## src/rtl/operand_fetch_if.sv

```systemverilog
// Decode-to-execute bundle for the operand fetch stage: request handshake,
// operand/opcode output handshake, writeback port and stall counter.
interface operand_fetch_if #(
  parameter int DATA_W = 32,
  parameter int ADDR_W = 5,
  parameter int OP_W   = 5,
  parameter int IMM_W  = 16,
  parameter int CNT_W  = 16
) ();
  logic              in_valid;
  logic              in_ready;
  logic [ADDR_W-1:0] rs_addr;
  logic [ADDR_W-1:0] rt_addr;
  logic [ADDR_W-1:0] rd_addr;
  logic [OP_W-1:0]   op_in;
  logic [IMM_W-1:0]  imm_in;
  logic              use_imm;
  logic              flush;
  logic              out_valid;
  logic              out_ready;
  logic [DATA_W-1:0] opa;
  logic [DATA_W-1:0] opb;
  logic              ops_equal;
  logic [OP_W-1:0]   op_out;
  logic [ADDR_W-1:0] rd_out;
  logic              wb_en;
  logic [ADDR_W-1:0] wb_addr;
  logic [DATA_W-1:0] wb_data;
  logic [CNT_W-1:0]  stall_cnt;

  modport slave (
    input  in_valid, rs_addr, rt_addr, rd_addr, op_in, imm_in, use_imm, flush,
    input  out_ready, wb_en, wb_addr, wb_data,
    output in_ready, out_valid, opa, opb, ops_equal, op_out, rd_out, stall_cnt
  );

  modport master (
    output in_valid, rs_addr, rt_addr, rd_addr, op_in, imm_in, use_imm, flush,
    output out_ready, wb_en, wb_addr, wb_data,
    input  in_ready, out_valid, opa, opb, ops_equal, op_out, rd_out, stall_cnt
  );
endinterface

```

## src/rtl/operand_fetch.sv

```systemverilog
// Register-read stage: 32-entry register file, bypassed operand read, and a
// one-deep output register that stays coherent with writeback while stalled.
module operand_fetch #(
  parameter int DATA_W = 32,
  parameter int ADDR_W = 5,
  parameter int OP_W   = 5,
  parameter int IMM_W  = 16,
  parameter int CNT_W  = 16
) (
  input  logic           clk,
  input  logic           rst_n,
  operand_fetch_if.slave bus
);
  localparam int NREG = 2 ** ADDR_W;
  localparam logic [ADDR_W-1:0] ZERO_ADDR = {ADDR_W{1'b0}};

  logic [DATA_W-1:0] regfile_r [NREG];

  logic              out_valid_r, valid_n_s;
  logic [DATA_W-1:0] opa_r, opa_n_s, rd_a_s;
  logic [DATA_W-1:0] opb_r, opb_n_s, rd_b_s;
  logic              eq_r, eq_n_s;
  logic [OP_W-1:0]   op_r, op_n_s;
  logic [ADDR_W-1:0] rd_r, rd_n_s;
  logic [ADDR_W-1:0] rs_r, rs_n_s;
  logic [ADDR_W-1:0] rt_r, rt_n_s;
  logic              uimm_r, uimm_n_s;
  logic [CNT_W-1:0]  stall_r;

  logic in_ready_s, accept_s, hold_s, wb_live_s;

  assign wb_live_s  = bus.wb_en && (bus.wb_addr != ZERO_ADDR);
  assign in_ready_s = !bus.flush && (!out_valid_r || bus.out_ready);
  assign accept_s   = bus.in_valid && in_ready_s;
  assign hold_s     = out_valid_r && !bus.out_ready && !bus.flush;

  // Register file write port; address 0 is never written
  always_ff @(posedge clk or negedge rst_n) begin
    if (!rst_n) begin
      for (int i = 0; i < NREG; i++) regfile_r[i] <= {DATA_W{1'b0}};
    end else if (wb_live_s) begin
      regfile_r[bus.wb_addr] <= bus.wb_data;
    end
  end

  // Source operand read with same-cycle writeback bypass
  always_comb begin
    rd_a_s = {DATA_W{1'b0}};
    rd_b_s = {DATA_W{1'b0}};
    if (bus.rs_addr == ZERO_ADDR) begin
      rd_a_s = {DATA_W{1'b0}};
    end else if (bus.wb_en && (bus.wb_addr == bus.rs_addr)) begin
      rd_a_s = bus.wb_data;
    end else begin
      rd_a_s = regfile_r[bus.rs_addr];
    end
    if (bus.use_imm) begin
      rd_b_s = {{(DATA_W-IMM_W){1'b0}}, bus.imm_in};
    end else if (bus.rt_addr == ZERO_ADDR) begin
      rd_b_s = {DATA_W{1'b0}};
    end else if (bus.wb_en && (bus.wb_addr == bus.rt_addr)) begin
      rd_b_s = bus.wb_data;
    end else begin
      rd_b_s = regfile_r[bus.rt_addr];
    end
  end

  // Output stage next state: flush beats accept beats hold-refresh beats drain
  always_comb begin
    valid_n_s = out_valid_r;
    opa_n_s   = opa_r;
    opb_n_s   = opb_r;
    op_n_s    = op_r;
    rd_n_s    = rd_r;
    rs_n_s    = rs_r;
    rt_n_s    = rt_r;
    uimm_n_s  = uimm_r;
    if (bus.flush) begin
      valid_n_s = 1'b0;
    end else if (accept_s) begin
      valid_n_s = 1'b1;
      opa_n_s   = rd_a_s;
      opb_n_s   = rd_b_s;
      op_n_s    = bus.op_in;
      rd_n_s    = bus.rd_addr;
      rs_n_s    = bus.rs_addr;
      rt_n_s    = bus.rt_addr;
      uimm_n_s  = bus.use_imm;
    end else if (hold_s) begin
      // Held operands track writes to their source registers
      if (wb_live_s && (bus.wb_addr == rs_r)) begin
        opa_n_s = bus.wb_data;
      end else begin
        opa_n_s = opa_r;
      end
      if (wb_live_s && !uimm_r && (bus.wb_addr == rt_r)) begin
        opb_n_s = bus.wb_data;
      end else begin
        opb_n_s = opb_r;
      end
    end else begin
      valid_n_s = 1'b0;
    end
    eq_n_s = (opa_n_s == opb_n_s);
  end

  // Output bundle and held source information
  always_ff @(posedge clk or negedge rst_n) begin
    if (!rst_n) begin
      out_valid_r <= 1'b0;
      opa_r       <= {DATA_W{1'b0}};
      opb_r       <= {DATA_W{1'b0}};
      eq_r        <= 1'b1;
      op_r        <= {OP_W{1'b0}};
      rd_r        <= {ADDR_W{1'b0}};
      rs_r        <= {ADDR_W{1'b0}};
      rt_r        <= {ADDR_W{1'b0}};
      uimm_r      <= 1'b0;
    end else begin
      out_valid_r <= valid_n_s;
      opa_r       <= opa_n_s;
      opb_r       <= opb_n_s;
      eq_r        <= eq_n_s;
      op_r        <= op_n_s;
      rd_r        <= rd_n_s;
      rs_r        <= rs_n_s;
      rt_r        <= rt_n_s;
      uimm_r      <= uimm_n_s;
    end
  end

  // Saturating back-pressure counter
  always_ff @(posedge clk or negedge rst_n) begin
    if (!rst_n) begin
      stall_r <= {CNT_W{1'b0}};
    end else if (hold_s && (stall_r != {CNT_W{1'b1}})) begin
      stall_r <= stall_r + {{(CNT_W-1){1'b0}}, 1'b1};
    end else begin
      stall_r <= stall_r;
    end
  end

  assign bus.in_ready  = in_ready_s;
  assign bus.out_valid = out_valid_r;
  assign bus.opa       = opa_r;
  assign bus.opb       = opb_r;
  assign bus.ops_equal = eq_r;
  assign bus.op_out    = op_r;
  assign bus.rd_out    = rd_r;
  assign bus.stall_cnt = stall_r;
endmodule
```

## src/flat_wrapper.sv

```systemverilog
// flat-port wrapper written by rule: the top's interface ports become plain ports
module operand_fetch_flat 
#(
  parameter int DATA_W = 32,
  parameter int ADDR_W = 5,
  parameter int OP_W   = 5,
  parameter int IMM_W  = 16,
  parameter int CNT_W  = 16
)
  (clk, rst_n, bus_in_valid, bus_rs_addr, bus_rt_addr, bus_rd_addr, bus_op_in, bus_imm_in, bus_use_imm, bus_flush, bus_out_ready, bus_wb_en, bus_wb_addr, bus_wb_data, bus_in_ready, bus_out_valid, bus_opa, bus_opb, bus_ops_equal, bus_op_out, bus_rd_out, bus_stall_cnt);
  operand_fetch_if #(.DATA_W(DATA_W), .ADDR_W(ADDR_W), .OP_W(OP_W), .IMM_W(IMM_W), .CNT_W(CNT_W)) bus_i ();
  input  logic clk;
  input  logic rst_n;
  input wire logic [$bits(bus_i.in_valid)-1:0] bus_in_valid;
  input wire logic [$bits(bus_i.rs_addr)-1:0] bus_rs_addr;
  input wire logic [$bits(bus_i.rt_addr)-1:0] bus_rt_addr;
  input wire logic [$bits(bus_i.rd_addr)-1:0] bus_rd_addr;
  input wire logic [$bits(bus_i.op_in)-1:0] bus_op_in;
  input wire logic [$bits(bus_i.imm_in)-1:0] bus_imm_in;
  input wire logic [$bits(bus_i.use_imm)-1:0] bus_use_imm;
  input wire logic [$bits(bus_i.flush)-1:0] bus_flush;
  input wire logic [$bits(bus_i.out_ready)-1:0] bus_out_ready;
  input wire logic [$bits(bus_i.wb_en)-1:0] bus_wb_en;
  input wire logic [$bits(bus_i.wb_addr)-1:0] bus_wb_addr;
  input wire logic [$bits(bus_i.wb_data)-1:0] bus_wb_data;
  output wire logic [$bits(bus_i.in_ready)-1:0] bus_in_ready;
  output wire logic [$bits(bus_i.out_valid)-1:0] bus_out_valid;
  output wire logic [$bits(bus_i.opa)-1:0] bus_opa;
  output wire logic [$bits(bus_i.opb)-1:0] bus_opb;
  output wire logic [$bits(bus_i.ops_equal)-1:0] bus_ops_equal;
  output wire logic [$bits(bus_i.op_out)-1:0] bus_op_out;
  output wire logic [$bits(bus_i.rd_out)-1:0] bus_rd_out;
  output wire logic [$bits(bus_i.stall_cnt)-1:0] bus_stall_cnt;
  assign bus_i.in_valid = bus_in_valid;
  assign bus_i.rs_addr = bus_rs_addr;
  assign bus_i.rt_addr = bus_rt_addr;
  assign bus_i.rd_addr = bus_rd_addr;
  assign bus_i.op_in = bus_op_in;
  assign bus_i.imm_in = bus_imm_in;
  assign bus_i.use_imm = bus_use_imm;
  assign bus_i.flush = bus_flush;
  assign bus_i.out_ready = bus_out_ready;
  assign bus_i.wb_en = bus_wb_en;
  assign bus_i.wb_addr = bus_wb_addr;
  assign bus_i.wb_data = bus_wb_data;
  assign bus_in_ready = bus_i.in_ready;
  assign bus_out_valid = bus_i.out_valid;
  assign bus_opa = bus_i.opa;
  assign bus_opb = bus_i.opb;
  assign bus_ops_equal = bus_i.ops_equal;
  assign bus_op_out = bus_i.op_out;
  assign bus_rd_out = bus_i.rd_out;
  assign bus_stall_cnt = bus_i.stall_cnt;
  operand_fetch #(.DATA_W(DATA_W), .ADDR_W(ADDR_W), .OP_W(OP_W), .IMM_W(IMM_W), .CNT_W(CNT_W)) u_core (.clk(clk), .rst_n(rst_n), .bus(bus_i));
endmodule
```

## config.mk

```make
export PLATFORM = ihp-sg13g2
export DESIGN_NAME = operand_fetch_flat
export DESIGN_NICKNAME = d
export VERILOG_FILES = /design/src/rtl/operand_fetch_if.sv /design/src/rtl/operand_fetch.sv /design/src/flat_wrapper.sv
export SDC_FILE = /design/constraint.sdc
export NUM_CORES = 2
export LEC_CHECK = 0
export ABC_AREA = 0
export ABC_CLOCK_PERIOD_IN_PS = 3530
export BUFFER_PORTS_ARGS = -buffer_cell sg13g2_buf_2
export CAP_MARGIN = 20
export CORE_ASPECT_RATIO = 0.7
export CORE_MARGIN = 25
export CORE_UTILIZATION = 40
export CTS_BUF_LIST = sg13g2_buf_8 sg13g2_buf_16
export DETAILED_ROUTE_END_ITERATION = 8
export PLACE_DENSITY = 0.68
export SKIP_LAST_GASP = 1
export SYNTH_ARGS = -nofsm -noshare
export SYNTH_HDL_FRONTEND = slang
export SYNTH_SLANG_ARGS = --single-unit
```

## constraint.sdc

```tcl
create_clock -name clk -period 3.53 [get_ports clk]
set_input_delay 0.706 -clock clk [delete_from_list [all_inputs] [get_ports clk]]
set_output_delay 0.706 -clock clk [all_outputs]
set_load 0.005 [all_outputs]
```

After elaboration in Yosys (flattened, before gate mapping)
Cells that the tools add are included.
Widths: inputs -> output; s select.
Word-level totals
  register bits after elaboration: 1127
  word-level logic and storage cells: 104
Cells by class
  $add $sub $neg: 1
  order comparisons: 4
  equal/unequal tests: 7
  mux-type cells: 25
  bitwise logic cells: 4
  reduce and logical (&&, ||, !) cells: 21
Operators with widths (number)
  $bwmux 1024: 1
  $mux 32: 18
  $bmux 32 s5: 2
  $demux 32 s5: 1
  $eq 32x32->1: 1
  $eq 5x5->1: 4
  $ge 6x6->1 const B: 3
  $not 5->6: 3
  $add 16x1->16 const B: 1
  $ne 16x16->1 const B: 1
  $logic_and 1x1->1: 12
  $logic_not 5->1: 2
  $lt 6x1->1 const B: 1
  $reduce_bool 5->1: 1
  $logic_not 1->1: 4
  $mux 1: 3
  $ne 3x2->1 const B: 1
  $reduce_and 2->1: 1
  $logic_or 1x1->1: 1
  $not 1->1: 1

Logic depth before layout (Yosys ltp)
  word-level depth: 10
  depth in mapped cells: 16
  mapped depth without buffers: 10

Worst setup path after synthesis
Ideal clock, no wire load.
  kind: in2reg
  start: in bus_rs_addr[2]
  end: reg u_core.eq_r (netlist: u_core.bus.ops_equal)
  library setup time: 0.134 ns
  arrival: 2.349 ns
  data required time: 3.396 ns
  path slack: 1.047 ns
  stages on the path: 13
  cells stage by stage: buf_2 -> buf_8 -> buf_8 -> buf_4 -> buf_8 -> mux2_1 -> a221oi_1 -> a221oi_1 -> or4_1 -> xor2_1 -> nand4_1 -> nor4_2 -> nand4_1
Between the ends
  cells in the longest elaborated chain, start to end: 9
  elaborated cells on any way between the ends: 12
RTL lines
  start, declared: RTL line flat_wrapper.sv:15  | input wire logic [$bits(bus_i.rs_addr)-1:0] bus_rs_addr;
  $not 5->6 (implied by the code): RTL line operand_fetch.sv:55  | rd_a_s = regfile_r[bus.rs_addr];
  $bmux 32 s5: RTL line operand_fetch.sv:55
  $mux 32 (implied by the code) (2 in series): RTL line operand_fetch.sv:55
  $mux 32: RTL line operand_fetch.sv:52  | end else if (bus.wb_en && (bus.wb_addr == bus.rs_addr)) begin
  $mux 32 (*): RTL line operand_fetch.sv:50  | if (bus.rs_addr == ZERO_ADDR) begin
  $mux 32 (*): RTL line operand_fetch.sv:80  | end else if (accept_s) begin
  $mux 32 (*): RTL line operand_fetch.sv:78  | if (bus.flush) begin
  net u_core.opa_n_s[10]: RTL line operand_fetch.sv:20  | logic [DATA_W-1:0] opa_r, opa_n_s, rd_a_s;
  $eq 32x32->1 (*): RTL line operand_fetch.sv:104  | eq_n_s = (opa_n_s == opb_n_s);
  end signal, assigned: RTL line operand_fetch.sv:123  | eq_r <= eq_n_s;
  end, declared: RTL line operand_fetch.sv:22  | logic eq_r, eq_n_s;
The timed path passes the listed nets; every way through them passes the cells marked *. The select of a mux whose other input is x is not followed.
A chain may end at the register's enable or synchronous reset.

Worst setup path after layout
Same ends and word-level chain as after synthesis.

==> out/qor_table.md <==
| Item | Reported | Unit |
|:---|:---|:---|
| Setup Fix Bufs, Post-CTS | 0 | - |
| Area of the core region | 268000 | µm² |
| Largest voltage drop on the vdd net | 0.00425 | V |
| Clock Tree Buf Depth | 4 | - |
| Final design instance area without fill | 123000 | µm² |
| Wire length of the first global-routing pass | 445000 | µm |
| Die extent in x | 672 | µm |
| HPWL reported at the end of detailed placement | 255000 | µm |
| Commonest non-fill, non-tap cells in the layout | sg13g2_mux2_1 (1133), sg13g2_dfrbpq_1 (1095), sg13g2_buf_1 (783) | - |
| Cell Count, Final, Fillers Out | 5421 | - |
| Fill cell instance count of the final layout | 14500 | - |
| Die footprint | 327000 | µm² |
| Maximum number of pins on one net before global-route repair | 17 | - |
| Run status | finished, violations left | - |
| Warnings from Yosys | 1 | - |
| Critical path launch point type | input port | - |
| GR peak layer | Metal2 | - |
| Gates resized, CTS repair | 0 | - |
| Post-CTS Hold Buffers | 0 | - |
| Clock buffer count from CTS | 186 | - |
| Fraction of the cycle the final worst path needs | 96.1 | % |
| Antenna violations before repair | 3 | - |
| Net Sw Power | 7.72 | mW |
| CTS tree | done | - |
| Yosys reg bits | 1095 | - |
| Clock root buffer | sg13g2_buf_16 | - |
| Sequential cell area fraction in the yosys report | 49.5 | % |
| Number of cell instances on the worst register-to-register path | 15 | - |
| Input/output buffers | 172 | - |
| Instance count of the mapped netlist | 4507 | - |
| Pint | 30.8 | mW |
| GRT Overall Usage | 12.5 | % |
| Cell area after placement | 114000 | µm² |
| Via count of the first global-routing pass | 45700 | - |
| Detailed-route via count | 44500 | - |
| Violations in the final reports | max-fanout violations | - |
| Most used DFF post-synth | sg13g2_dfrbpq_1 | - |
| Tightest slew margin relative to the limit | 59.3 | % |
| Peak Freq | 0.295 | GHz |
| Switching share of power | 20.0 | % |
| Number of library cell types mapped by synthesis | 40 | - |
| Antenna viol nets, final | 0 | - |
| Number of failing hold endpoints at the final stage | 0 | - |
| H-tree lvl count | 5 | - |
| Cell types occupying the most area after synthesis | sg13g2_dfrbpq_1 (49%), sg13g2_mux2_1 (19%), sg13g2_mux4_1 (15%) | - |
| Cell occurring most often along the worst timing path | sg13g2_buf_2 | - |
| Register share of total power | 55.0 | % |
| Net Count, Synth | 4587 | - |
| Total number of clock tree sinks | 1095 | - |
| Crit path cell chain | buf_2 > buf_16 > buf_1 > buf_2 > buf_2 > mux4_1 > o21ai_1 > a21o_1 > nand4_1 > inv_1 > o21ai_1 > xnor2_1 > buf_4 > nor4_2 > buf_2 > and4_1 > nand4_1 | - |
| CP startpoint | bus_rs_addr[2] | - |
| Row cnt | 114 | - |
| RePlAce Congestion | 0.581 | - |
| WL/cell | 60.6 | µm |
| Placed Instances | 5224 | - |
| Largest stage delay, worst path | 0.36 | ns |
| GRT Metal4 Usage | 0.772 | % |
| Type of the most critical hold path | flop to flop | - |
| Origin of the critical flop-to-flop path | u_core.bus.out_valid | - |
| Crit path time final | 3.39 | ns |
| Global-route Metal2 utilization | 24.6 | % |
| Master of the slowest instance on the critical path | sg13g2_buf_1 | - |
| Number of top-level pins | 173 | - |
| Worst reg2reg setup slack | 0.27 | ns |
| Max-cap violation count | 0 | - |
| Total Wirelength | 328000 | µm |
| Pre-antenna DRT Iters | 5 | - |
| Proportion of power drawn by combinational gates | 13.4 | % |
| Tap cell count | 0 | - |
| Total grt overflow | 0 | - |
| Sequential cell area in the final layout | 53600 | µm² |
| CP Capture Point | u_core.bus.ops_equal | - |
| Commonest non-fill, non-tap cell in the layout | sg13g2_mux2_1 | - |
| Final setup skew | 0.0274 | ns |
| Worst hold slack | 0.293 | ns |
| Clock Latency Late Sink | 0.44 | ns |
| Area share of the leading cell type in the synthesized netlist | 49.5 | % |
| Endpoint of the worst-slack reg-to-reg timing path | u_core.bus.ops_equal | - |
| Footprint of the multi-input gates | 48800 | µm² |
| Per-cell via count in the routed design | 8.21 | - |
| Clock share of power | 31.5 | % |
| Fin nets | 5492 | - |
| Static Leak | 10000 | nW |
| Syn-to-layout area delta | 13.2 | % |
| Slew at the pin closest to its max-slew limit | 1.02 | ns |
| Data required time at the worst endpoint | 3.83 | ns |
| Clock Pin Slew Worst Setup and Hold Paths | 0.02 | ns |
| Ratio of cells with drive above 1 in the final layout | 12.7 | % |
| Number of design rule violations left after detail routing | 0 | - |
| RSZ-0062 raised after global routing | no | - |
| Max-fanout violation count | 1 | - |
| CP endpoint kind | flop | - |
| Power density relative to cell area | 314 | nW/µm² |
| Category of the most critical setup path | input port to flop | - |
| Synth area leader | sg13g2_dfrbpq_1 | - |
| DRC marker count from the first detailed-route iteration | 3816 | - |
| Post-synthesis instance area | 108000 | µm² |
| Effective utilization at floorplan | 40.5 | % |
| Final number of setup-violating endpoints | 0 | - |
| Post-synthesis area per instance | 24.1 | µm² |
| Fraction of Metal3 tracks used by global routing | 23.9 | % |
| CP Max Fanout | 8 | - |
| Vertical extent of the die | 486 | µm |
| Final core occ | 45.8 | % |
| Arrival time worst endpoint | 3.69 | ns |
| Number of max-slew violations in the final report | 0 | - |
## registers in the layout, summed over array words and instances, names as in the netlist
name	cells
u_core.bus.stall_cnt	16
u_core.bus.ops_equal	1
u_core.bus.rd_out	5
u_core.rs_r	5
u_core.bus.opa	32
u_core.rt_r	5
u_core.bus.out_valid	1
u_core.regfile_r	992
u_core.bus.op_out	5
u_core.bus.opb	32
u_core.uimm_r	1
## routing by layer
layer,wire [µm],up-vias
Metal5,5650,-
Metal4,17400,210
Metal3,171000,2046
Metal2,134000,22300
Metal1,-,19900
## cell type report
| cell class | count | area share [%] |
|---|---|---|
| antenna | 1 | 0.00443 |
| clock buffer | 195 | 7.20 |
| clock inverter | 1 | 0.00443 |
| inverter | 55 | 0.251 |
| multi-input combinational | 2819 | 39.7 |
| sequential | 1095 | 43.7 |
| timing repair buffer | 1255 | 9.16 |
## per-stage QoR
stage,setup TNS [ns],setup WS [ns],total power [mW]
floorplan,0,1.05,24.2
global placement,-0.0892,-0.0892,26.2
detailed placement,-0.118,-0.118,26.3
CTS,0,0.386,38.3
global route,0,0.218,39.3
finish,0,0.136,38.6
## power by group through the flow
stage | Clock, mW | Combinational (mW) | Sequential, mW
after floorplan | 0 | 3.50 | 20.7
after global placement | 0 | 4.97 | 21.2
after detailed placement | 0 | 5.01 | 21.3
after CTS | 12.0 | 5.06 | 21.2
after global routing | 12.5 | 5.42 | 21.4
final | 12.2 | 5.17 | 21.2
## Yosys cell counts (32+ instances only)
cell type           n
sg13g2_buf_2       92
sg13g2_buf_8       43
sg13g2_and2_1      42
sg13g2_a21oi_1     85
sg13g2_nor2_1     143
sg13g2_nand2b_1    93
sg13g2_mux4_1     414
sg13g2_o21ai_1    226
sg13g2_xnor2_1     32
sg13g2_mux2_1    1133
sg13g2_nor3_1      53
sg13g2_nand3_1     49
sg13g2_inv_1       50
sg13g2_xor2_1      32
sg13g2_a22oi_1    120
sg13g2_a221oi_1    86
sg13g2_buf_1      302
sg13g2_nand2_1    156
sg13g2_buf_4       93
sg13g2_dfrbpq_1  1095
## cell families (layout without fill, tap and decap cells)
| kind of cell | after synthesis | count (layout) | share of synthesized area (%) |
|---|---|---|---|
| AOI/OAI and AO/OA | 541 | 541 | 5.24 |
| xor gates and xnor gates | 64 | 64 | 0.857 |
| buffers and inverters | 593 | 1506 | 5.59 |
| DFF | 1095 | 1095 | 49.5 |
| muxes | 1547 | 1547 | 33.5 |
| other | 0 | 1 | 0 |
| and+or+nand+nor | 667 | 667 | 5.36 |
## worst min path at each step
stage                          endpoint                startpoint  slack, ns  depth (start not counted)
6_report        u_core.bus.stall_cnt[8]   u_core.bus.stall_cnt[8]       0.29                          1
2_1_floorplan     u_core.regfile_r[791]     u_core.regfile_r[791]       0.27                          2
3_3_place_gp    u_core.bus.stall_cnt[8]   u_core.bus.stall_cnt[8]       0.28                          1
5_1_grt        u_core.bus.stall_cnt[13]  u_core.bus.stall_cnt[13]       0.31                          1
4_1_cts         u_core.bus.stall_cnt[5]   u_core.bus.stall_cnt[5]       0.29                          1
3_5_place_dp    u_core.bus.stall_cnt[1]   u_core.bus.stall_cnt[1]       0.29                          1
## worst max-delay path: cells and delay by family
family                    cells  cell delay (ns)
xor gates and xnor gates      1             0.21
buffers and inverters         8             1.56
AOI/OAI and AO/OA             3             0.30
and+or+nand+nor               4             0.60
muxes                         1             0.29
Power figures use the tool's default switching activity.
